This run uses the IHP SG13G2 PDK with a modified .lib file. The gates' delay, capacitance and power values were changed, so the results differ from those of the original IHP SG13G2. The other PDK files (.lef, .gds, wire RC) are unchanged.

### src/rtl/hit_pkg.sv
// Shared types and helpers for the shuttle hit arbiter: the collision box,
// the arbiter FSM states, the hit record and the box geometry functions.
package hit_pkg;

    localparam int COORD_W = 12;

    typedef struct packed {
        logic [COORD_W-1:0] width;
        logic [COORD_W-1:0] height;
        logic [COORD_W-1:0] screen_x;
        logic [COORD_W-1:0] screen_y;
    } collision_box;

    typedef enum logic [1:0] {
        IDLE,
        EVAL,
        PEND,
        COOL
    } hit_state_t;

    typedef struct packed {
        logic               player;
        logic [COORD_W-1:0] offset;
        logic               smash;
    } hit_t;

    // Axis-aligned overlap; sums are widened so boxes near the screen edge never wrap.
    function automatic logic is_collided(collision_box a, collision_box b);
        logic x_hit;
        logic y_hit;
        x_hit = ({1'b0, a.screen_x} < ({1'b0, b.screen_x} + {1'b0, b.width})) &&
                ({1'b0, b.screen_x} < ({1'b0, a.screen_x} + {1'b0, a.width}));
        y_hit = ({1'b0, a.screen_y} < ({1'b0, b.screen_y} + {1'b0, b.height})) &&
                ({1'b0, b.screen_y} < ({1'b0, a.screen_y} + {1'b0, a.height}));
        return x_hit && y_hit;
    endfunction

    // Shuttle centre x relative to the racket's left edge, clamped into [0, width-1].
    function automatic logic [COORD_W-1:0] sat_offset(collision_box shuttle, collision_box racket);
        logic [COORD_W:0] centre;
        logic [COORD_W:0] limit;
        logic [COORD_W:0] off;
        centre = {1'b0, shuttle.screen_x} + {2'b00, shuttle.width[COORD_W-1:1]};
        limit  = {1'b0, racket.width} - 13'd1;
        if (racket.width == '0 || centre < {1'b0, racket.screen_x}) begin
            off = '0;
        end else begin
            off = centre - {1'b0, racket.screen_x};
            if (off > limit) begin
                off = limit;
            end
        end
        return off[COORD_W-1:0];
    endfunction

endpackage

### src/rtl/shuttle_hit_arbiter_if.sv
// Per-frame box inputs and the hit valid/ready channel of the shuttle hit arbiter.
interface shuttle_hit_arbiter_if;
    import hit_pkg::*;

    logic         frame_tick;
    logic         game_active;
    collision_box shuttle_box;
    collision_box p1_box;
    collision_box p2_box;
    logic         p1_swing;
    logic         p2_swing;
    logic         hit_valid;
    logic         hit_ready;
    logic         hit_player;
    logic [11:0]  hit_offset;
    logic         hit_smash;
    logic         busy;

    modport master (
        output frame_tick, game_active, shuttle_box, p1_box, p2_box,
               p1_swing, p2_swing, hit_ready,
        input  hit_valid, hit_player, hit_offset, hit_smash, busy
    );

    modport slave (
        input  frame_tick, game_active, shuttle_box, p1_box, p2_box,
               p1_swing, p2_swing, hit_ready,
        output hit_valid, hit_player, hit_offset, hit_smash, busy
    );
endinterface

### src/rtl/frame_cooldown_counter.sv
// Frame-based cooldown: load starts a count of frames, each frame_tick decrements,
// done pulses on the tick that consumes the last frame.
module frame_cooldown_counter #(
    parameter int COOLDOWN_FRAMES = 8,
    parameter int CNT_W           = 4
) (
    input  logic clk,
    input  logic rst,
    input  logic load,
    input  logic frame_tick,
    output logic done
);
    // A zero-length cooldown still has to wait for one frame.
    localparam logic [CNT_W-1:0] LOAD_VAL =
        (COOLDOWN_FRAMES == 0) ? CNT_W'(1) : CNT_W'(COOLDOWN_FRAMES);

    logic [CNT_W-1:0] cnt_reg;

    always_ff @(posedge clk) begin
        if (rst) begin
            cnt_reg <= '0;
        end else if (load) begin
            cnt_reg <= LOAD_VAL;
        end else if (frame_tick && cnt_reg != '0) begin
            cnt_reg <= cnt_reg - CNT_W'(1);
        end
    end

    assign done = frame_tick && (cnt_reg == CNT_W'(1));

endmodule

### src/rtl/shuttle_hit_arbiter.sv
// Once per frame, checks the shuttle against both rackets and emits at most one
// legal hit on a valid/ready channel, followed by a frame-counted cooldown.
module shuttle_hit_arbiter
    import hit_pkg::*;
#(
    parameter int COOLDOWN_FRAMES = 8,
    parameter int CNT_W           = 4
) (
    input  logic                  clk,
    input  logic                  rst,
    shuttle_hit_arbiter_if.slave  bus
);

    hit_state_t               state_reg;
    hit_t                     hit_reg;
    logic                     hit_valid_reg;
    logic                     last_hitter_reg;
    logic [1:0]               ov_reg;
    logic [1:0]               prev_ov_reg;
    logic [1:0]               swing_reg;
    logic [1:0][COORD_W-1:0]  off_reg;

    collision_box [1:0]       racket;
    logic [1:0]               ov_now;
    logic [1:0][COORD_W-1:0]  off_now;
    logic [1:0]               new_edge;
    logic                     win_player;
    logic                     cool_load;
    logic                     cool_done;

    assign racket[0] = bus.p1_box;
    assign racket[1] = bus.p2_box;

    generate
        for (genvar gi = 0; gi < 2; gi++) begin : g_player
            assign ov_now[gi]  = is_collided(bus.shuttle_box, racket[gi]);
            assign off_now[gi] = sat_offset(bus.shuttle_box, racket[gi]);
        end
    endgenerate

    // Only a fresh overlap counts; a simultaneous pair goes to whoever did not hit last.
    assign new_edge   = ov_reg & ~prev_ov_reg;
    assign win_player = (new_edge == 2'b11) ? ~last_hitter_reg : new_edge[1];
    assign cool_load  = (state_reg == PEND) && bus.hit_ready;

    frame_cooldown_counter #(
        .COOLDOWN_FRAMES (COOLDOWN_FRAMES),
        .CNT_W           (CNT_W)
    ) u_cooldown (
        .clk        (clk),
        .rst        (rst),
        .load       (cool_load),
        .frame_tick (bus.frame_tick),
        .done       (cool_done)
    );

    always_ff @(posedge clk) begin
        if (rst) begin
            state_reg       <= IDLE;
            hit_reg         <= '0;
            hit_valid_reg   <= 1'b0;
            last_hitter_reg <= 1'b1;
            ov_reg          <= '0;
            prev_ov_reg     <= '0;
            swing_reg       <= '0;
            off_reg         <= '0;
        end else begin
            case (state_reg)
                IDLE: begin
                    if (!bus.game_active) begin
                        prev_ov_reg <= '0;
                    end else if (bus.frame_tick) begin
                        ov_reg    <= ov_now;
                        swing_reg <= {bus.p2_swing, bus.p1_swing};
                        off_reg   <= off_now;
                        state_reg <= EVAL;
                    end
                end
                EVAL: begin
                    if (!bus.game_active) begin
                        prev_ov_reg <= '0;
                        state_reg   <= IDLE;
                    end else begin
                        prev_ov_reg <= ov_reg;
                        if (new_edge != 2'b00) begin
                            hit_reg.player <= win_player;
                            hit_reg.offset <= off_reg[win_player];
                            hit_reg.smash  <= swing_reg[win_player];
                            hit_valid_reg  <= 1'b1;
                            state_reg      <= PEND;
                        end else begin
                            state_reg <= IDLE;
                        end
                    end
                end
                PEND: begin
                    if (bus.hit_ready) begin
                        hit_valid_reg   <= 1'b0;
                        last_hitter_reg <= hit_reg.player;
                        state_reg       <= COOL;
                    end
                end
                COOL: begin
                    // Keep tracking overlap so a lingering contact cannot re-fire afterwards.
                    if (bus.frame_tick) begin
                        prev_ov_reg <= ov_now;
                        if (cool_done) begin
                            state_reg <= IDLE;
                        end
                    end
                end
                default: state_reg <= IDLE;
            endcase
        end
    end

    assign bus.hit_valid  = hit_valid_reg;
    assign bus.hit_player = hit_reg.player;
    assign bus.hit_offset = hit_reg.offset;
    assign bus.hit_smash  = hit_reg.smash;
    assign bus.busy       = (state_reg != IDLE);

endmodule

### src/flat_wrapper.sv
// flat-port wrapper written by rule: the top's interface ports become plain ports
module shuttle_hit_arbiter_flat import hit_pkg::*;
#(
    parameter int COOLDOWN_FRAMES = 8,
    parameter int CNT_W           = 4
)
  (clk, rst, bus_frame_tick, bus_game_active, bus_shuttle_box, bus_p1_box, bus_p2_box, bus_p1_swing, bus_p2_swing, bus_hit_ready, bus_hit_valid, bus_hit_player, bus_hit_offset, bus_hit_smash, bus_busy);
  shuttle_hit_arbiter_if bus_i ();
  input  logic clk;
  input  logic rst;
  input wire logic [$bits(bus_i.frame_tick)-1:0] bus_frame_tick;
  input wire logic [$bits(bus_i.game_active)-1:0] bus_game_active;
  input wire logic [$bits(bus_i.shuttle_box)-1:0] bus_shuttle_box;
  input wire logic [$bits(bus_i.p1_box)-1:0] bus_p1_box;
  input wire logic [$bits(bus_i.p2_box)-1:0] bus_p2_box;
  input wire logic [$bits(bus_i.p1_swing)-1:0] bus_p1_swing;
  input wire logic [$bits(bus_i.p2_swing)-1:0] bus_p2_swing;
  input wire logic [$bits(bus_i.hit_ready)-1:0] bus_hit_ready;
  output wire logic [$bits(bus_i.hit_valid)-1:0] bus_hit_valid;
  output wire logic [$bits(bus_i.hit_player)-1:0] bus_hit_player;
  output wire logic [$bits(bus_i.hit_offset)-1:0] bus_hit_offset;
  output wire logic [$bits(bus_i.hit_smash)-1:0] bus_hit_smash;
  output wire logic [$bits(bus_i.busy)-1:0] bus_busy;
  assign bus_i.frame_tick = bus_frame_tick;
  assign bus_i.game_active = bus_game_active;
  assign bus_i.shuttle_box = bus_shuttle_box;
  assign bus_i.p1_box = bus_p1_box;
  assign bus_i.p2_box = bus_p2_box;
  assign bus_i.p1_swing = bus_p1_swing;
  assign bus_i.p2_swing = bus_p2_swing;
  assign bus_i.hit_ready = bus_hit_ready;
  assign bus_hit_valid = bus_i.hit_valid;
  assign bus_hit_player = bus_i.hit_player;
  assign bus_hit_offset = bus_i.hit_offset;
  assign bus_hit_smash = bus_i.hit_smash;
  assign bus_busy = bus_i.busy;
  shuttle_hit_arbiter #(.COOLDOWN_FRAMES(COOLDOWN_FRAMES), .CNT_W(CNT_W)) u_core (.clk(clk), .rst(rst), .bus(bus_i));
endmodule
### config.mk
export PLATFORM = ihp-sg13g2
export DESIGN_NAME = shuttle_hit_arbiter_flat
export DESIGN_NICKNAME = d
export VERILOG_FILES = /design/src/rtl/hit_pkg.sv /design/src/rtl/shuttle_hit_arbiter_if.sv /design/src/rtl/frame_cooldown_counter.sv /design/src/rtl/shuttle_hit_arbiter.sv /design/src/flat_wrapper.sv
export SDC_FILE = /design/constraint.sdc
export NUM_CORES = 1
export LEC_CHECK = 0
export ABC_AREA = 1
export BUFFER_PORTS_ARGS = -buffer_cell sg13g2_buf_1
export CAP_MARGIN = 10
export CORE_MARGIN = 17
export CORE_UTILIZATION = 50
export DETAILED_ROUTE_END_ITERATION = 7
export GPL_ROUTABILITY_DRIVEN = 0
export GPL_TIMING_DRIVEN = 1
export LIB_FILES = /design/modified/sg13g2_stdcell_typ_1p20V_25C.lib
export PLACE_DENSITY_LB_ADDON = 0.12
export SYNTH_ARGS = -nofsm -noshare
export SYNTH_HDL_FRONTEND = slang
export SYNTH_SLANG_ARGS = --single-unit
### constraint.sdc
create_clock -name clk -period 4.1 [get_ports clk]
set_input_delay 0.82 -clock clk [delete_from_list [all_inputs] [get_ports clk]]
set_output_delay 0.82 -clock clk [all_outputs]
set_load 0.005 [all_outputs]
### ihp-sg13g2_excerpts/config.mk
# Some lines of ihp-sg13g2/config.mk
# A value set with ?= is a default, which the design's own settings replace.
export DONT_USE_CELLS += \
sg13g2_lgcp_1 \
sg13g2_sighold \
sg13g2_slgcp_1 \
sg13g2_dfrbp_2
export CORE_MARGIN ?= 17.5
export PLACE_DENSITY ?= 0.65
export MIN_ROUTING_LAYER    ?= Metal2
export MAX_ROUTING_LAYER    ?= Metal5
### ihp-sg13g2_excerpts/tech.lef
# Some lines of ihp-sg13g2/lef/sg13g2_tech.lef
LAYER Metal1
  TYPE ROUTING ;
  DIRECTION HORIZONTAL ;
  PITCH 0.42 ;
  WIDTH 0.16 ;
END Metal1
LAYER Metal2
  TYPE ROUTING ;
  DIRECTION VERTICAL ;
  PITCH 0.48 ;
  WIDTH 0.20 ;
END Metal2
LAYER Metal3
  TYPE ROUTING ;
  DIRECTION HORIZONTAL ;
  PITCH 0.42 ;
  WIDTH 0.20 ;
END Metal3
LAYER Metal4
  TYPE ROUTING ;
  DIRECTION VERTICAL ;
  PITCH 0.48 ;
  WIDTH 0.20 ;
END Metal4
LAYER Metal5
  TYPE ROUTING ;
  DIRECTION HORIZONTAL ;
  PITCH 0.42 ;
  WIDTH 0.20 ;
END Metal5
# Some lines of ihp-sg13g2/lef/sg13g2_stdcell.lef
SITE CoreSite
  CLASS CORE ;
  SIZE 0.48 BY 3.78 ;
END CoreSite
### ihp-sg13g2_excerpts/setRC.tcl
# Some lines of ihp-sg13g2/setRC.tcl
# kohm/um and pF/um, for estimates until the routed wires are extracted.
set_layer_rc -layer Metal2 -resistance 2.53519E-03 -capacitance 1.69121E-04
set_layer_rc -layer Metal3 -resistance 1.54329E-03 -capacitance 1.82832E-04
set_layer_rc -layer Metal4 -resistance 6.31424E-04 -capacitance 1.66454E-04
set_layer_rc -layer Metal5 -resistance 6.84051E-04 -capacitance 8.57431E-05
set_wire_rc -signal -resistance 2.07259E-03 -capacitance 1.73072E-04
set_wire_rc -clock -resistance 2.48603E-03 -capacitance 1.44812E-04
### ihp-sg13g2_excerpts/modified/cells.lib
/* Modified .lib (not the original IHP SG13G2 values) */
/* Excerpt of the modified library that the flow read. It holds, for a selection of cell families,
   the type with the most total area after synthesis of run 1. Some cells of the worst setup path
   after layout of run 1 are included. Some of that path's arcs have their delay table, with only
   the index points near the path's slews and loads. Where several tables fit an arc's edges, the
   slowest sets its delay; tables that set no delay on this path are left out. The other tables are
   samples, cut to their first index points. Other cells, attributes and tables are omitted. */
/* /design/modified/sg13g2_stdcell_typ_1p20V_25C.lib (modified) */
library (sg13g2_stdcell_typ_1p20V_25C) {
  delay_model : table_lookup;
  capacitive_load_unit (1,pf);
  leakage_power_unit : "1pW";
  time_unit : "1ns";
  voltage_unit : "1V";
  nom_voltage : 1.2;
  power_lut_template (POWER_7x7ds1) {
    variable_1 : input_transition_time;
    variable_2 : total_output_net_capacitance;
  }
  lu_table_template (TIMING_DELAY_7x7ds1) {
    variable_1 : input_net_transition;
    variable_2 : total_output_net_capacitance;
  }
  power_lut_template (passive_POWER_7x1ds1) {
    variable_1 : input_transition_time;
  }
  cell (sg13g2_a21oi_1) {
    area : 9.072;
    cell_leakage_power : 99.595;
    pin (Y) {
      direction : "output";
      function : "!((A1*A2)+B1)";
      max_capacitance : 0.3;
      timing () {
        related_pin : "A1";
        timing_sense : negative_unate;
        timing_type : combinational;
        cell_fall (TIMING_DELAY_7x7ds1) {
          index_1 ("0.0966, 0.174");
          index_2 ("0.001, 0.0234");
          values ( \
            "0.0562787, 0.144555", \
            "0.0712304, 0.174854" \
          );
        }
      }
      internal_power () {
        related_pin : "B1";
        rise_power (POWER_7x7ds1) {
          index_1 ("0.0186, 0.0966");
          index_2 ("0.001, 0.0234");
          values ( \
            "0.00141106, 0.0016926", \
            "0.00137366, 0.00153601" \
          );
        }
      }
    }
    pin (A1) {
      direction : "input";
      capacitance : 0.00343587;
    }
    pin (A2) {
      direction : "input";
      capacitance : 0.00347642;
    }
    pin (B1) {
      direction : "input";
      capacitance : 0.00328125;
    }
  }
  cell (sg13g2_and2_1) {
    area : 9.072;
    cell_leakage_power : 125.225;
    pin (X) {
      direction : "output";
      function : "(A*B)";
      max_capacitance : 0.3;
      timing () {
        related_pin : "A";
        timing_sense : positive_unate;
        timing_type : combinational;
        cell_rise (TIMING_DELAY_7x7ds1) {
          index_1 ("0.0186, 0.0966, 0.174");
          index_2 ("0.001, 0.0234, 0.039");
          values ( \
            "0.0616567, 0.125626, 0.16627", \
            "0.0915931, 0.156468, 0.197041", \
            "0.111238, 0.176881, 0.217665" \
          );
        }
      }
    }
    pin (A) {
      direction : "input";
      capacitance : 0.00239001;
    }
    pin (B) {
      direction : "input";
      capacitance : 0.00238395;
    }
  }
  cell (sg13g2_buf_1) {
    area : 7.2576;
    pin (X) {
      direction : "output";
      function : "A";
      max_capacitance : 0.3;
      timing () {
        related_pin : "A";
        timing_sense : positive_unate;
        timing_type : combinational;
        cell_rise (TIMING_DELAY_7x7ds1) {
          index_1 ("0.0186, 0.0966, 0.174");
          index_2 ("0.001, 0.0234, 0.039, 0.0648");
          values ( \
            "0.0347906, 0.0807205, 0.111224, 0.161573", \
            "0.058082, 0.10446, 0.135012, 0.185283", \
            "0.0726516, 0.119545, 0.15004, 0.200395" \
          );
        }
      }
    }
    pin (A) {
      direction : "input";
      capacitance : 0.00301031;
    }
  }
  cell (sg13g2_buf_8) {
    area : 23.5872;
    cell_leakage_power : 588.787;
    pin (X) {
      direction : "output";
      function : "A";
      max_capacitance : 2.4;
    }
    pin (A) {
      direction : "input";
      capacitance : 0.0113925;
    }
  }
  cell (sg13g2_dfrbpq_1) {
    area : 48.9888;
    cell_leakage_power : 617.724;
    pin (Q) {
      direction : "output";
      function : "IQ";
      max_capacitance : 0.3;
      timing () {
        related_pin : "CLK";
        timing_sense : non_unate;
        timing_type : rising_edge;
        cell_rise (TIMING_DELAY_7x7ds1) {
          index_1 ("0.0186, 0.0966, 0.174");
          index_2 ("0.001, 0.0234");
          values ( \
            "0.132865, 0.188323", \
            "0.164801, 0.220747", \
            "0.186619, 0.242462" \
          );
        }
      }
    }
    pin (CLK) {
      direction : "input";
      capacitance : 0.00371137;
      internal_power () {
        rise_power (passive_POWER_7x1ds1) {
          index_1 ("0.0186, 0.0966");
          values ( \
            "0.0110468, 0.0106605" \
          );
        }
      }
    }
    pin (D) {
      direction : "input";
      capacitance : 0.00190229;
    }
    pin (RESET_B) {
      direction : "input";
      capacitance : 0.00681612;
    }
    ff (IQ,IQN) {
      clear : "RESET_B'";
      clocked_on : "CLK";
      next_state : "D";
    }
  }
  cell (sg13g2_inv_1) {
    area : 5.4432;
    cell_leakage_power : 90.0946;
    pin (Y) {
      direction : "output";
      function : "!(A)";
      max_capacitance : 0.3;
      timing () {
        related_pin : "A";
        timing_sense : negative_unate;
        timing_type : combinational;
        cell_rise (TIMING_DELAY_7x7ds1) {
          index_1 ("0.0186, 0.0966");
          index_2 ("0.001, 0.0234");
          values ( \
            "0.0119275, 0.0492402", \
            "0.0231034, 0.0738798" \
          );
        }
      }
    }
    pin (A) {
      direction : "input";
      capacitance : 0.00324022;
    }
  }
  cell (sg13g2_nand2_1) {
    area : 7.2576;
    cell_leakage_power : 74.746;
    pin (Y) {
      direction : "output";
      function : "!(A*B)";
      max_capacitance : 0.3;
      internal_power () {
        related_pin : "B";
        rise_power (POWER_7x7ds1) {
          index_1 ("0.0186, 0.0966");
          index_2 ("0.001, 0.0234");
          values ( \
            "0.00182224, 0.00196007", \
            "0.00167973, 0.0018329" \
          );
        }
      }
    }
    pin (A) {
      direction : "input";
      capacitance : 0.00308795;
    }
    pin (B) {
      direction : "input";
      capacitance : 0.00318659;
    }
  }
  cell (sg13g2_nand2_2) {
    area : 10.8864;
    pin (Y) {
      direction : "output";
      function : "!(A*B)";
      max_capacitance : 0.6;
      timing () {
        related_pin : "A";
        timing_sense : negative_unate;
        timing_type : combinational;
        cell_rise (TIMING_DELAY_7x7ds1) {
          index_1 ("0.0186, 0.0966");
          index_2 ("0.001, 0.0468");
          values ( \
            "0.0208537, 0.088427", \
            "0.0397513, 0.131939" \
          );
        }
      }
    }
    pin (A) {
      direction : "input";
      capacitance : 0.00598303;
    }
    pin (B) {
      direction : "input";
      capacitance : 0.00611305;
    }
  }
  cell (sg13g2_nor2_1) {
    area : 7.2576;
    cell_leakage_power : 108.63;
    pin (Y) {
      direction : "output";
      function : "!(A+B)";
      max_capacitance : 0.3;
      timing () {
        related_pin : "B";
        timing_sense : negative_unate;
        timing_type : combinational;
        cell_fall (TIMING_DELAY_7x7ds1) {
          index_1 ("0.0966, 0.174");
          index_2 ("0.001, 0.0234");
          values ( \
            "0.0414686, 0.11499", \
            "0.0523619, 0.147991" \
          );
        }
      }
    }
    pin (A) {
      direction : "input";
      capacitance : 0.00386166;
    }
    pin (B) {
      direction : "input";
      capacitance : 0.00370721;
    }
  }
  cell (sg13g2_o21ai_1) {
    area : 9.072;
    cell_leakage_power : 177.296;
    pin (Y) {
      direction : "output";
      function : "!((A1+A2)*B1)";
      max_capacitance : 0.3;
      timing () {
        related_pin : "A1";
        timing_sense : negative_unate;
        timing_type : combinational;
        cell_rise (TIMING_DELAY_7x7ds1) {
          index_1 ("0.0186, 0.0966, 0.174");
          index_2 ("0.001, 0.0234");
          values ( \
            "0.0634994, 0.212446", \
            "0.0905809, 0.24323", \
            "0.10819, 0.269577" \
          );
        }
      }
    }
    pin (A1) {
      direction : "input";
      capacitance : 0.00350641;
    }
    pin (A2) {
      direction : "input";
      capacitance : 0.00347422;
    }
    pin (B1) {
      direction : "input";
      capacitance : 0.00333802;
    }
  }
  cell (sg13g2_or2_1) {
    area : 9.072;
    cell_leakage_power : 111.448;
    pin (X) {
      direction : "output";
      function : "(A+B)";
      max_capacitance : 0.3;
    }
    pin (A) {
      direction : "input";
      capacitance : 0.00249344;
    }
    pin (B) {
      direction : "input";
      capacitance : 0.00232009;
    }
  }
  cell (sg13g2_or2_2) {
    area : 10.8864;
    pin (X) {
      direction : "output";
      function : "(A+B)";
      max_capacitance : 0.6;
      timing () {
        related_pin : "B";
        timing_sense : positive_unate;
        timing_type : combinational;
        cell_rise (TIMING_DELAY_7x7ds1) {
          index_1 ("0.0186, 0.0966");
          index_2 ("0.001, 0.0468");
          values ( \
            "0.0413632, 0.088308", \
            "0.067514, 0.115118" \
          );
        }
      }
    }
    pin (A) {
      direction : "input";
      capacitance : 0.00248065;
    }
    pin (B) {
      direction : "input";
      capacitance : 0.00230647;
    }
  }
  cell (sg13g2_tiehi) {
    area : 7.2576;
    cell_leakage_power : 57.4854;
    pin (L_HI) {
      direction : "output";
      function : "1";
    }
  }
  cell (sg13g2_xnor2_1) {
    area : 14.5152;
    cell_leakage_power : 138.285;
    pin (Y) {
      direction : "output";
      function : "!(A^B)";
      max_capacitance : 0.3;
      timing () {
        related_pin : "B";
        timing_sense : positive_unate;
        timing_type : combinational;
        when : "A";
        cell_fall (TIMING_DELAY_7x7ds1) {
          index_1 ("0.0186, 0.0966, 0.174");
          index_2 ("0.001, 0.0234");
          values ( \
            "0.0381281, 0.0864907", \
            "0.0550977, 0.104739", \
            "0.0661164, 0.116371" \
          );
        }
      }
    }
    pin (A) {
      direction : "input";
      capacitance : 0.00618397;
    }
    pin (B) {
      direction : "input";
      capacitance : 0.00559714;
    }
  }
}
The following results are with the modified .lib, not the original.
# The excerpt's cells in the synthesized netlist of run 1
# synth_cells_by_type
cell_type	n	total_area_um2
dfrbpq_1	52	2547.4
a21oi_1	206	1868.8
nand2_1	227	1647.5
xnor2_1	113	1640.2
nor2_1	221	1603.9
inv_1	211	1148.5
o21ai_1	65	589.7
nand2_2	29	315.7
buf_8	5	117.9
buf_1	16	116.1
and2_1	7	63.5
or2_1	7	63.5
or2_2	4	43.5
tiehi	1	7.3
other types (22)	277	3367.1
all cells	1441	15140.8

# Worst setup path after layout of run 1, arc by arc
# Loads are pin plus wire capacitance. Wire resistance can move a delay away from a plain table lookup.
# layout_path_start
kind	input to register
input_arrival_ns	0.8200
# layout_arcs
cell_type	arc	edge_in_out	wire_delay_in_ns	input_slew_ns	fanout	output_load_pF	arc_delay_ns
buf_1	A -> X	rise -> rise	0.0001	0.0002	6	0.0360	0.0995
nand2_2	A -> Y	rise -> fall	0.0004	0.1065	2	0.0114	0.0800
inv_1	A -> Y	fall -> rise	0.0000	0.0593	1	0.0090	0.0335
a21oi_2	A1 -> Y	rise -> fall	0.0001	0.0290	3	0.0141	0.0559
or2_1	B -> X	fall -> fall	0.0001	0.0484	1	0.0074	0.0771
a21oi_2	A1 -> Y	fall -> rise	0.0000	0.0262	1	0.0034	0.0429
or2_2	B -> X	rise -> rise	0.0000	0.0381	3	0.0238	0.0711
nand2_1	A -> Y	rise -> fall	0.0005	0.0393	1	0.0052	0.0557
a21oi_1	A1 -> Y	fall -> rise	0.0000	0.0503	1	0.0034	0.0586
or3_1	C -> X	rise -> rise	0.0000	0.0484	2	0.0119	0.0675
nand3_1	A -> Y	rise -> fall	0.0002	0.0381	1	0.0039	0.0698
a21oi_1	A1 -> Y	fall -> rise	0.0000	0.0710	2	0.0170	0.1323
a21oi_1	A1 -> Y	rise -> fall	0.0003	0.1350	1	0.0076	0.0919
xor2_1	B -> X	fall -> rise	0.0001	0.0649	6	0.0362	0.1462
nor2_1	B -> Y	rise -> fall	0.0004	0.1684	2	0.0077	0.0798
a21oi_1	B1 -> Y	fall -> rise	0.0000	0.0545	1	0.0083	0.0832
a21oi_2	A2 -> Y	rise -> fall	0.0000	0.0786	2	0.0099	0.0676
xnor2_1	B -> Y	fall -> fall	0.0000	0.0428	2	0.0115	0.0662
a21oi_1	B1 -> Y	fall -> rise	0.0001	0.0498	1	0.0110	0.0951
nor2_2	B -> Y	rise -> fall	0.0002	0.0953	2	0.0140	0.0634
nor2_2	A -> Y	fall -> rise	0.0002	0.0418	5	0.0311	0.1322
buf_1	A -> X	rise -> rise	0.0004	0.1372	8	0.0586	0.1802
a21oi_2	A1 -> Y	rise -> fall	0.0013	0.1700	1	0.0101	0.0866
nand2_2	A -> Y	fall -> rise	0.0002	0.0587	1	0.0113	0.0485
a21oi_2	A1 -> Y	rise -> fall	0.0002	0.0415	1	0.0044	0.0425
# layout_path_end
t_arrival_ns	2.8524
required_ns	4.1269
setup_slack_ns	1.2746

The following results are with the modified .lib, not the original.
==> results of run 1 <==
## through the flow
step           hold slack (ns)  utilization  setup WS (ns)  std cells  power [mW]
6_report                0.2621       0.5676          1.275       1665       2.000
5_1_grt                 0.2801       0.5676          1.107       1665       2.158
4_1_cts                 0.2629       0.5676          1.283       1665       2.005
3_5_place_dp            0.2571       0.5592          1.150       1652       1.738
3_3_place_gp            0.2481       0.5592          1.215       1652       1.717
2_1_floorplan           0.2325            -          1.522       1492       1.543
## layout by cell type, fill, tap and decap left out, types with 29 or more instances in the layout
master	Yosys	final
nor2_1	221	221
a21oi_1	206	206
nand2b_1	40	40
nand2_2	29	29
xor2_1	68	68
a21oi_2	50	50
o21ai_1	65	65
nor2b_1	45	45
nand2_1	227	227
tiehi	1	52
buf_1	16	189
xnor2_1	113	113
dfrbpq_1	52	52
inv_1	211	211
## cells by family after synthesis
group	share of synthesized area
flip-flops	0.1682
AO/OA/AOI/OAI	0.2233
other	0.0004793
AND/OR/NAND/NOR	0.3301
buffers and inverters	0.1043
XOR/XNOR	0.1735
## tightest hold or removal path, cell delays in order (launching register included)
cell      delay, ns
dfrbpq_1       0.15
nand2_1        0.04
a21oi_1        0.05
## cells in the mapped netlist, types with 2 or more instances
cell type / instances
nand2_1: 227
nor2_1: 221
inv_1: 211
a21oi_1: 206
xnor2_1: 113
xor2_1: 68
o21ai_1: 65
dfrbpq_1: 52
a21oi_2: 50
nor2b_1: 45
nand2b_1: 40
nand2_2: 29
nand3_1: 21
buf_1: 16
a22oi_1: 11
and2_1: 7
or2_1: 7
a21o_1: 5
buf_8: 5
nor2_2: 5
or3_1: 5
buf_4: 4
inv_2: 4
or2_2: 4
nand2b_2: 3
nor3_1: 3
buf_16: 2
buf_2: 2
nor3_2: 2
or4_1: 2
## area by class of cell
cell class / count / area, um2 / area share
inverters: 215 / 1178 / 0.07038
clock buffers: 13 / 248.6 / 0.01486
tie cells: 52 / 377.4 / 0.02256
multi-input cells: 1144 / 11010 / 0.6580
repair buffers: 189 / 1372 / 0.08199
flip-flops and latches: 52 / 2547 / 0.1523
## worst paths after layout
path                                       end                              start  cells past startpoint
min          u_core.bus.hit_valid$_SDFFE_PP0P_  u_core.bus.hit_valid$_SDFFE_PP0P_                      2
min reg2reg  u_core.bus.hit_valid$_SDFFE_PP0P_  u_core.bus.hit_valid$_SDFFE_PP0P_                      2
max             u_core.off_reg[2]$_SDFFE_PP0P_                bus_shuttle_box[12]                     25
max reg2reg     u_core.off_reg[2]$_SDFFE_PP0P_   u_core.state_reg[0]$_SDFFE_PP0P_                      9
## routing by layer
layer   wire, um  track usage  share of wire
Metal5         0            0              0
Metal4       331            0          0.010
Metal3     15150       0.1715           0.48
Metal2     16370       0.2260           0.51
## where the power goes
group          internal, mW  switching [mW]  total, mW
registers             0.728          0.0102      0.739
clock network         0.109           0.152      0.261
logic                 0.308           0.692       1.00
total                  1.14           0.854       2.00
==> results.txt, run 1 <==
- Outcome: finished, final reports clean
- Setup-violating endpoint count in the final report: 0
- Avg Cell Area, Syn: between 10 and 15 um2
- The netlist uses 36 different library cells.
* Pins over their fanout limit: 0
* Number of detailed-route iterations in the first pass: 4
- Synthesis inferred 52 register bits.
- Design area: 16730 um2
* Inserted Clock Buffers: 9
- Area enclosed by the die boundary: ~43000 um2
- Fraction of final layout cells sized beyond drive strength 1: 0.06667
- Mapped Area: 15140 um2
* Synth warnings: 1
- After technology mapping, the gate count stands at 1441.
* Setup repair after global routing missed its margin: no
- Slowest cell on the critical path: buf_1
- The final route contains 8718 vias.
- CP Max Fanout: 8
* Wire length of the first global-routing pass: just over 50000 um
* I/O pin total: 167
- Source-to-sink clock delay at the later pin of the worst-skew pair: 0.13 ns
- In the synthesized netlist the dominant register cell turns out to be dfrbpq_1.
- VDD sags by at most around 3.2 mV.
- Once detail routing completed, the nets flagged for antenna violations numbered 0.
* Largest cells by area after synthesis: dfrbpq_1, a21oi_1, nand2_1
- Final clock period utilization by the worst path: 0.6891
- Peak Freq: 0.3539 GHz
- Tap insertion was completed with 0 tapcells.
- Critical path endpoint category: flop
- 0 antenna diodes ended up in the layout.
* Tightest Hold Check Type: reg2reg
- Hold repair after CTS inserted 0 buffers.
- After detailed routing, the average wire length per cell comes to 19.13 um.
- The number of antenna violations at the first check in global routing was 0.
- Vias in the first global route: 8996
- The layout has 1938 filler cells.
- Total cell area at the placement stage: 16480 um2
- Least-Margin Pin Slew: 0.3928 ns
- Static Leakage: 817.1 nW
* GRT Overall Usage: 0.09810
- The clock net in this run drives a total of 52 sinks.
- In this run the standard cell core region covers 29470 um2.
* Layout Skew: around 0.0036 ns
- The setup check on the worst reg-to-reg path leaves a slack of 2.64 ns.
* Clock tree from TritonCTS: built
- Largest stage delay on the critical path: 0.18 ns
- At the worst endpoint, the required time is 4.13 ns.
- Root Driver: buf_8
- Pwr/cell area: 119.5 nW/um2
- Once detailed placement completed, the half-perimeter wirelength came to 28130 um.
- dfrbpq_1 takes more of the synthesized area than any other cell.
- Post-route DRC violation count: 0
- Total gr overflow: 0
* Minimum clock period: around 2.8 ns
- Crit path launch type: input port
* Clock-pin slew reported for the worst setup and hold paths after clock tree synthesis: 0.02 ns
- Total of max-cap violations: 0
- Effective utilization at floorplan: 0.5137
- Count of nets after finishing: 1814
* Relative slew slack: 0.8434
- Number of flip-flops under the largest register name: 24
- Critical path type: in2reg
- Post-CTS resize count: 0
- Entering global routing, the biggest net connects 9 pins.
- Count of pins over their slew limit: 0
* Aggregate negative setup slack: 0 ns
- Register area share after synthesis: 0.1682
- Height of the die: between 200 and 250 um
- The critical path contains buffers and inverters numbering 3 combined.
- The area growth from synthesis to layout is 10.50%.
- Dividing the detail-routed via count by the number of cells gives 5.236.
* Routed Wire Length: 31850 um
- Number of setup buffers added after CTS: 0
- The die is 208.0 um wide.
- Count of port buffers added during placement: 166
* Final Hold Viols: 0
- The floorplan has 45 rows.
- Count of routing violations after the opening detailed-route iteration: 274
- No sink is reached through more buffers than the 2 on the longest clock path.
* Signal arrival time at the worst endpoint: 2.85 ns
* H-tree levels: 3
- The kind of cell with the highest combined delay along the critical path is compound AO/OA/AOI/OAI gates.
- Post-synth top area share: 0.1682
(Power assumes the default switching activity.)
==> run 2, diff against run 1 <==
- ABC_AREA: 1 -> 0
- clock period: 4.1 -> 2.35 ns (I/O delays scaled with it)
The following results are with the modified .lib, not the original.
==> results.txt, run 2 <==
- The run finished, with violations left.
* Failing checks: negative setup slack
- For this run, the top clock speed supported by timing is roughly 0.36 GHz.
* Critical path endpoint category: flop
- The max-slew violation count came to 0 (unchanged).
* Setup repair after global routing missed its margin: yes
- The HPWL after detailed placement is 46420 um (+65%).
- Post-route DRC violation count: 0 (unchanged)
- Synth warnings: 1 (unchanged)
* First element of the critical path: bus_shuttle_box[38]
* Final clock period utilization by the worst path: 1.172
- Layout filler cell count: 2214 (+14%)
- The via count of the first global-routing pass is 14031 (+56%).
- The worst register-to-register path ends at u_core.off_reg[16]$_SDFFE_PP0P_.
- Least-Margin Pin Slew: 0.3152 ns (-0.07760 ns)
* Utilization of the core after routing: 0.6600 (+0.09242)
- Register area share after synthesis: 0.1255 (-0.04274)
- The area enclosed by the die boundary came to 55450 um2 (+28%).
- Global routing's busiest layer: Metal2
- The synthesized design spends more area on one cell type than any other, namely dfrbpq_1.
* GRT Overall Usage: 0.1270 (+0.02891)
- The clock-pin slew reported for the worst setup and hold paths after clock tree synthesis is 0.02 ns (about the same).
- After synthesis, the most frequently instantiated cells are nor2_1, o21ai_1, nand2_1, buf_1, a21oi_1.
- Pin count of the biggest net entering global routing: 9 (unchanged)
- Setup-violating endpoint count in the final report: 28 (+28)
- Crit path launch type: input port
- Total of max-cap violations: 0 (unchanged)
- End point of the worst hold path: u_core.off_reg[23]$_SDFFE_PP0P_
- Pins over their fanout limit: 0 (unchanged)
- Relative slew slack: 0.8743 (+0.03095)
- The starting utilization of the core area came to 0.5134 (about the same).
- Inserted Clock Buffers: 9 (unchanged)
- Critical path type: in2reg
* Horizontal extent of the die: 235.5 um (+13%)
- Inserted Diodes: 0 (unchanged)
- The number of violations reported at the end of detailed-routing iteration 0 came to 1074 (+290%).
- Fraction of final layout cells sized beyond drive strength 1: 0.09603 (+0.02937)
* Tightest Hold Check Type: reg2reg
- Avg Cell Area, Syn: 10.98 um2 (+4.5%)
* Number of antenna violations at the first check in global routing: 0 (unchanged)
* Minimum clock period: 2.755 ns
- Clock tree from TritonCTS: built
* Vias: 14965 (+72%)
* Number of nets with antenna violations after routing: 0 (unchanged)
- Beginning of the worst register-to-register path: u_core.state_reg[1]$_SDFFE_PP0P_
* Post-CTS Hold Fix Bufs: 0 (unchanged)
- The worst ir drop on vdd is 3.634 mV (+12%).
- The number of storage elements in the synthesis netlist came to 52 (unchanged).
* Min-delay src: u_core.off_reg[23]$_SDFFE_PP0P_
- The routed wire length was 54710 um (+72%).
- Height of the die: 235.5 um (+13%)
- Most common cell in the synthesized netlist: nor2_1
- The top cell types in the final layout, fill and taps aside, are buf_1, nor2_1, o21ai_1.
- Mapped Area: 20300 um2 (+34%)
* Row count: 52 (+16%)
* DR WL/cell: 21.71 um (+13%)
- The final non-filler cell total is 2520 (+51%).
* Final Hold Viols: 0 (unchanged)
* Number of detailed-route iterations in the first pass: 5 (+1)
* Pwr/cell area: 172.0 nW/um2 (+44%)
- Compared with the post-synthesis result, the final layout area differs by 28.55%.
- Cells after DPL: 2427 (+47%)
- The count of buffers from port buffering came to 166 (unchanged).
* Hold Path Depth: 2 (unchanged)
- Leaving out fill and tap cells, the most frequent cell in the layout is buf_1.
* Static Leakage: 945.6 nW (+16%)
- Source-to-sink clock delay at the later pin of the worst-skew pair: 0.13 ns (about the same)
- H-tree levels: 3 (unchanged)
- The aggregate global routing overflow was 0 (unchanged).
- In the synthesized netlist the dominant register cell turns out to be dfrbpq_1.
* GR Util Metal2: 0.3347 (+0.1088)
* Clock Sink Count: 52 (unchanged)
* Wire length of the first global-routing pass: 86100 um (+68%)
- The placeable core region came to 39530 um2 (+34%).
- Vias/cell: 5.938 (+13%)
* Count of nets after finishing: 2669 (+47%)
* Root Driver: buf_8
- The Metal3 track demand over resource was 0.1865 (+0.01494).
- The length in cells of the worst reg-to-reg path came to 10 (+1).
- The highest net fanout along the worst path is 4 (-4).
* Slack of the critical path: -0.4053 ns (-1.680 ns)
- Required time of the critical path: 2.37 ns (-1.76 ns)
- I/O pin total: 167 (unchanged)
* Number of flip-flops under the largest register name: 24 (unchanged)
- The data arrival at the endpoint of the critical path is 2.77 ns (-0.08 ns).
- Slack of the worst reg-to-reg path: 0.85 ns (-1.79 ns)
* Post-synth top area share: 0.1255 (-0.04274)
- The worst clock skew was 0.003665 ns (+0.0001114 ns).
* Number of instances in the synthesized netlist: 1848 (+28%)
- The number of well taps came to 0 (unchanged).
- The clock tree buffer depth is 2 (unchanged).
- The global routing Metal4 resource utilization was 0.002347 (+0.002347).
- After synthesis, the cell types taking the most area are dfrbpq_1, xnor2_1, nor2_1.
* Number of distinct library cell variants in the gate-level netlist after synthesis: 40 (+11%)
==> run 2: cell types whose count changed after synthesis, moves of 55 or more <==
| cell | before | now |
|---|---|---|
| a21oi_1 | 206 | 130 |
| a221oi_1 | 1 | 67 |
| and2_1 | 7 | 62 |
| buf_1 | 16 | 150 |
| inv_1 | 211 | 85 |
| nand2_1 | 227 | 154 |
| nor3_1 | 3 | 78 |
| o21ai_1 | 65 | 166 |
==> run 2: how the worst max path moves through the flow <==
stage | end | slack [ns]
floorplan | u_core.off_reg[14]$_SDFFE_PP0P_ | -0.26
global placement | u_core.off_reg[19]$_SDFFE_PP0P_ | -0.55
detailed placement | u_core.off_reg[19]$_SDFFE_PP0P_ | -0.63
CTS | u_core.off_reg[10]$_SDFFE_PP0P_ | -0.33
global route | u_core.off_reg[10]$_SDFFE_PP0P_ | -0.55
finish | u_core.off_reg[10]$_SDFFE_PP0P_ | -0.41
==> run 2: what timing repair did <==
action,CTS,global route
setup buffers,47,47
cloned,0,0
resized for setup,49,78
pin swaps,85,109
endpoints found under the setup margin,28,28
==> run 2: cells by family after synthesis <==
kind of cell	count (synthesis)	synth area share
other	1	0.0003576
AOI/OAI and AO/OA	465	0.2415
muxes	34	0.03039
xor gates and xnor gates	175	0.1252
and+or+nand+nor	836	0.3679
DFF	52	0.1255
buffers and inverters	285	0.1092
==> run 2: worst max-delay path, cell delays in order <==
cell      delay, ns
buf_16         0.04
buf_16         0.04
buf_16         0.04
and3_1         0.09
a221oi_1       0.03
buf_2          0.08
buf_1          0.05
o21ai_1        0.13
buf_1          0.09
nand2_2        0.05
a221oi_1       0.14
a21o_2         0.12
a221oi_1       0.06
buf_2          0.08
o21ai_1        0.12
buf_1          0.08
a21oi_2        0.04
or3_1          0.12
buf_1          0.05
a221oi_1       0.12
a221oi_1       0.05
buf_2          0.07
o21ai_1        0.14
nand3_1        0.13
buf_2          0.10
buf_2          0.06
mux2_1         0.09
o21ai_1        0.08
==> run 2: final cells by class <==
class,count,area [um2],area share
Clock buffer,13,248.6,0.009526
Inverter,85,462.7,0.01773
Multi-Input combinational cell,1510,15830,0.6068
Sequential cell,52,2547,0.09763
Tie cell,52,377.4,0.01446
Timing Repair Buffer,808,6624,0.2539
==> run 2: metrics by stage <==
| step | TNS (ns) | worst slack, ns | total power [mW] | hold slack [ns] | area, um2 |
|---|---|---|---|---|---|
| 6_report | -9.281 | -0.4053 | 4.488 | 0.2554 | 26090 |
| 5_1_grt | -13.53 | -0.5546 | 4.806 | 0.2602 | 26090 |
| 4_1_cts | -7.674 | -0.3318 | 4.360 | 0.2535 | 25380 |
| 3_5_place_dp | -15.06 | -0.6256 | 3.791 | 0.2480 | 24470 |
| 3_3_place_gp | -12.42 | -0.5486 | 3.722 | 0.2469 | 24470 |
| 2_1_floorplan | -5.476 | -0.2607 | 2.996 | 0.2362 | 20760 |
==> run 2: metal layers <==
metal   share of wire  up-vias  wire, um
Metal4          0.073        2      4017
Metal5       0.000073        -         4
Metal1              -     7695         -
Metal2           0.52     6629     28670
Metal3           0.40      639     22020
==> run 2: report_power, final <==
group          switching (mW)  internal (mW)
Sequential             0.0238           1.27
Clock                   0.270          0.190
Combinational            1.75          0.982
Total                    2.04           2.44
==> run 3, diff against run 2 <==
- clock period: 2.35 -> 2.7 ns (I/O delays scaled with it)
The following results are with the modified .lib, not the original.
==> results.txt, run 3 (same netlist as run 2, synthesis figures left out) <==
* Outcome: finished with violations
* Failing checks: negative setup slack
* Setup-violating endpoint count in the final report: 20 (-29%)
- H-tree levels: 3 (unchanged)
* Total cell area at the placement stage: 22950 um2 (-6.2%)
- Setup repair after global routing could not meet its margin everywhere.
- The hold slack came to 0.2580 ns (+0.002520 ns).
- The worst slew margin relative to its limit came to 0.8511 (-0.02322).
* Required time of the critical path: 2.73 ns (+0.36 ns)
- The cell depth of the worst hold path came to 2 (unchanged).
- The filler cell count was 2402 (+8.5%).
- Count of port buffers added during placement: 166 (unchanged)
- The global-route wire length before repair was 79600 um (-7.6%).
- Total of max-cap violations: 0 (unchanged)
- Among all stages on the critical path, the largest delay is contributed by and4_2.
- Tightest Hold Check Type: reg2reg
- The total number of vias is 13805 (-7.8%).
* Layout Skew: 0.001320 ns (-0.002345 ns)
- Aggregate negative setup slack: -0.9067 ns (+8.375 ns)
- GR Util Metal2: 0.3018 (-0.03293)
- Critical path endpoint category: flop
- The number of max-fanout violations in the final report was 0 (unchanged).
- The number of nets in the layout was 2451 (-8.2%).
* Critical path type: in2reg
* Slack of the critical path: -0.08778 ns (+0.3175 ns)
* I/O pin total: 167 (unchanged)
- Peak Freq: ~0.36 GHz
* Row count: 52 (unchanged)
* Final Hold Viols: 0 (unchanged)
- The clock tree buffer depth was 2 (unchanged).
* Buffers & Inverters on Critical Path: 9 (-3)
- Number of antenna violations at the first check in global routing: 0 (unchanged)
* Core Region: 39530 um2 (unchanged)
* Clock-pin slew reported for the worst setup and hold paths after clock tree synthesis: 0.02 ns (about the same)
- Post-synthesis to final-layout area growth: 19.35%
* Signal arrival time at the worst endpoint: 2.81 ns (+0.04 ns)
- Highest-count cells in the layout ignoring fill and taps: buf_1, nor2_1, o21ai_1
* Placed wire-length estimate: 43370 um (-6.6%)
- The global-route usage over all layers came to 0.1174 (-0.009584).
- Post-route DRC violation count: 0 (unchanged)
* Metal3 routing resource usage after global routing: 0.1787 (-0.007754)
* Fraction of Metal4 tracks used by global routing: 0.001877 (-0.0004694)
- For the finished layout, the period the worst path requires is 2.788 ns.
* Horizontal extent of the die: 235.5 um (unchanged)
- The number of clock sinks is 52 (unchanged).
* Count of pins over their slew limit: 0 (unchanged)
- The final core utilization was 0.6128 (-0.04723).
* Vias in the first global route: 12970 (-7.6%)
- The flip-flop count of the largest register, all copies and words added was 24 (unchanged).
- The number of gates on the worst path with buffers counted is 25 (-11%).
- The most numerous cell type found on the critical path is buf_2.
- Pwr/cell area: 153.9 nW/um2 (-11%)
- The length in cells of the worst reg-to-reg path was 8 (-2).
- Fraction of final layout cells sized beyond drive strength 1: 0.08818 (-0.007848)
- The number of well taps was 0 (unchanged).
* Design area: 24230 um2 (-7.2%)
- Effective utilization at floorplan: 0.5134 (unchanged)
* Vias/cell: 5.997 (+0.98%)
- The first-pass detailed-route iteration total was 5 (unchanged).
- The aggregate global routing overflow came to 0 (unchanged).
- Height of the die: 235.5 um (unchanged)
- Kind of cell with the highest combined delay on the critical path: simple AND/OR/NAND/NOR gates
- Global routing's busiest layer: Metal2
- Commonest non-fill, non-tap cell in the layout: buf_1
- The leakage component of the power came to 1025 nW (+8.4%).
* Post-CTS Hold Fix Bufs: 0 (unchanged)
* Pin count of the biggest net entering global routing: 9 (unchanged)
- The area enclosed by the die boundary came to 55450 um2 (unchanged).
- The transition time of the tightest slew-check pin was 0.3734 ns (+0.05821 ns).
* Inserted Clock Buffers: 9 (unchanged)
- Inserted Diodes: 0 (unchanged)
- The number of nets with antenna violations after routing was 0 (unchanged).
- The overall power after layout came to 3.729 mW (-17%).
- Peak supply drop: 10.37 mV (+190%)
- Root Driver: buf_8
* CP Max Fanout: 8 (+4)
* Routed Wire Length: 50970 um (-6.8%)
* Final clock period utilization by the worst path: 1.033
* Count of routing violations after the opening detailed-route iteration: 831 (-23%)
- The source-to-sink clock delay at the later pin of the worst-skew pair is 0.13 ns (about the same).
* Crit path launch type: input port
- The post-detailed-route wirelength per cell came to 22.14 um (+2.0%).
- Clock tree from TritonCTS: built
- The delay of the slowest cell on the worst path came to 0.21 ns (+0.07 ns).
run 3: final timing paths:
path                                                  startpoint                               to  slack, ns
worst max-delay path                         bus_shuttle_box[38]  u_core.off_reg[15]$_SDFFE_PP0P_      -0.09
worst min-delay path              u_core.off_reg[6]$_SDFFE_PP0P_   u_core.off_reg[6]$_SDFFE_PP0P_       0.26
worst max register to register  u_core.state_reg[1]$_SDFFE_PP0P_  u_core.off_reg[16]$_SDFFE_PP0P_       1.26
worst min register to register    u_core.off_reg[6]$_SDFFE_PP0P_   u_core.off_reg[6]$_SDFFE_PP0P_       0.26
run 3: tightest hold or removal path, cell delays in order (launching register included):
cell	delay (ns)
dfrbpq_1	0.15
nand2_1	0.04
o21ai_1	0.04
run 3: layer usage:
layer   part of all wire  routed length (um)
Metal2              0.53               26910
Metal3              0.42               21340
Metal4             0.053                2718
Metal5                 0                   0
run 3: what timing repair did:
item / in CTS / in global routing
setup endpoints to repair: 24 / 28
setup buffers: 32 / 41
pin swaps: 48 / 123
gates resized for setup: 30 / 65
run 3: cell type report:
cell class | instances | area, um2 | area share
Sequential cell | 52 | 2547 | 0.1052
Clock buffer | 13 | 248.6 | 0.01026
Multi-Input combinational cell | 1510 | 15820 | 0.6531
Timing Repair Buffer | 590 | 4768 | 0.1968
Inverter | 85 | 462.7 | 0.01910
Tie cell | 52 | 377.4 | 0.01558
run 3: through the flow:
step / std cells / setup WS (ns)
after floorplan: 1899 / 0.01017
after detailed placement: 2224 / -0.2403
after global placement: 2224 / -0.1956
after global routing: 2302 / -0.2260
after CTS: 2265 / -0.01772
final: 2302 / -0.08778
run 3: power breakdown:
group          internal [mW]  switching, mW
Combinational          0.771           1.43
Sequential              1.11         0.0199
Clock                  0.165          0.233
Total                   2.04           1.68
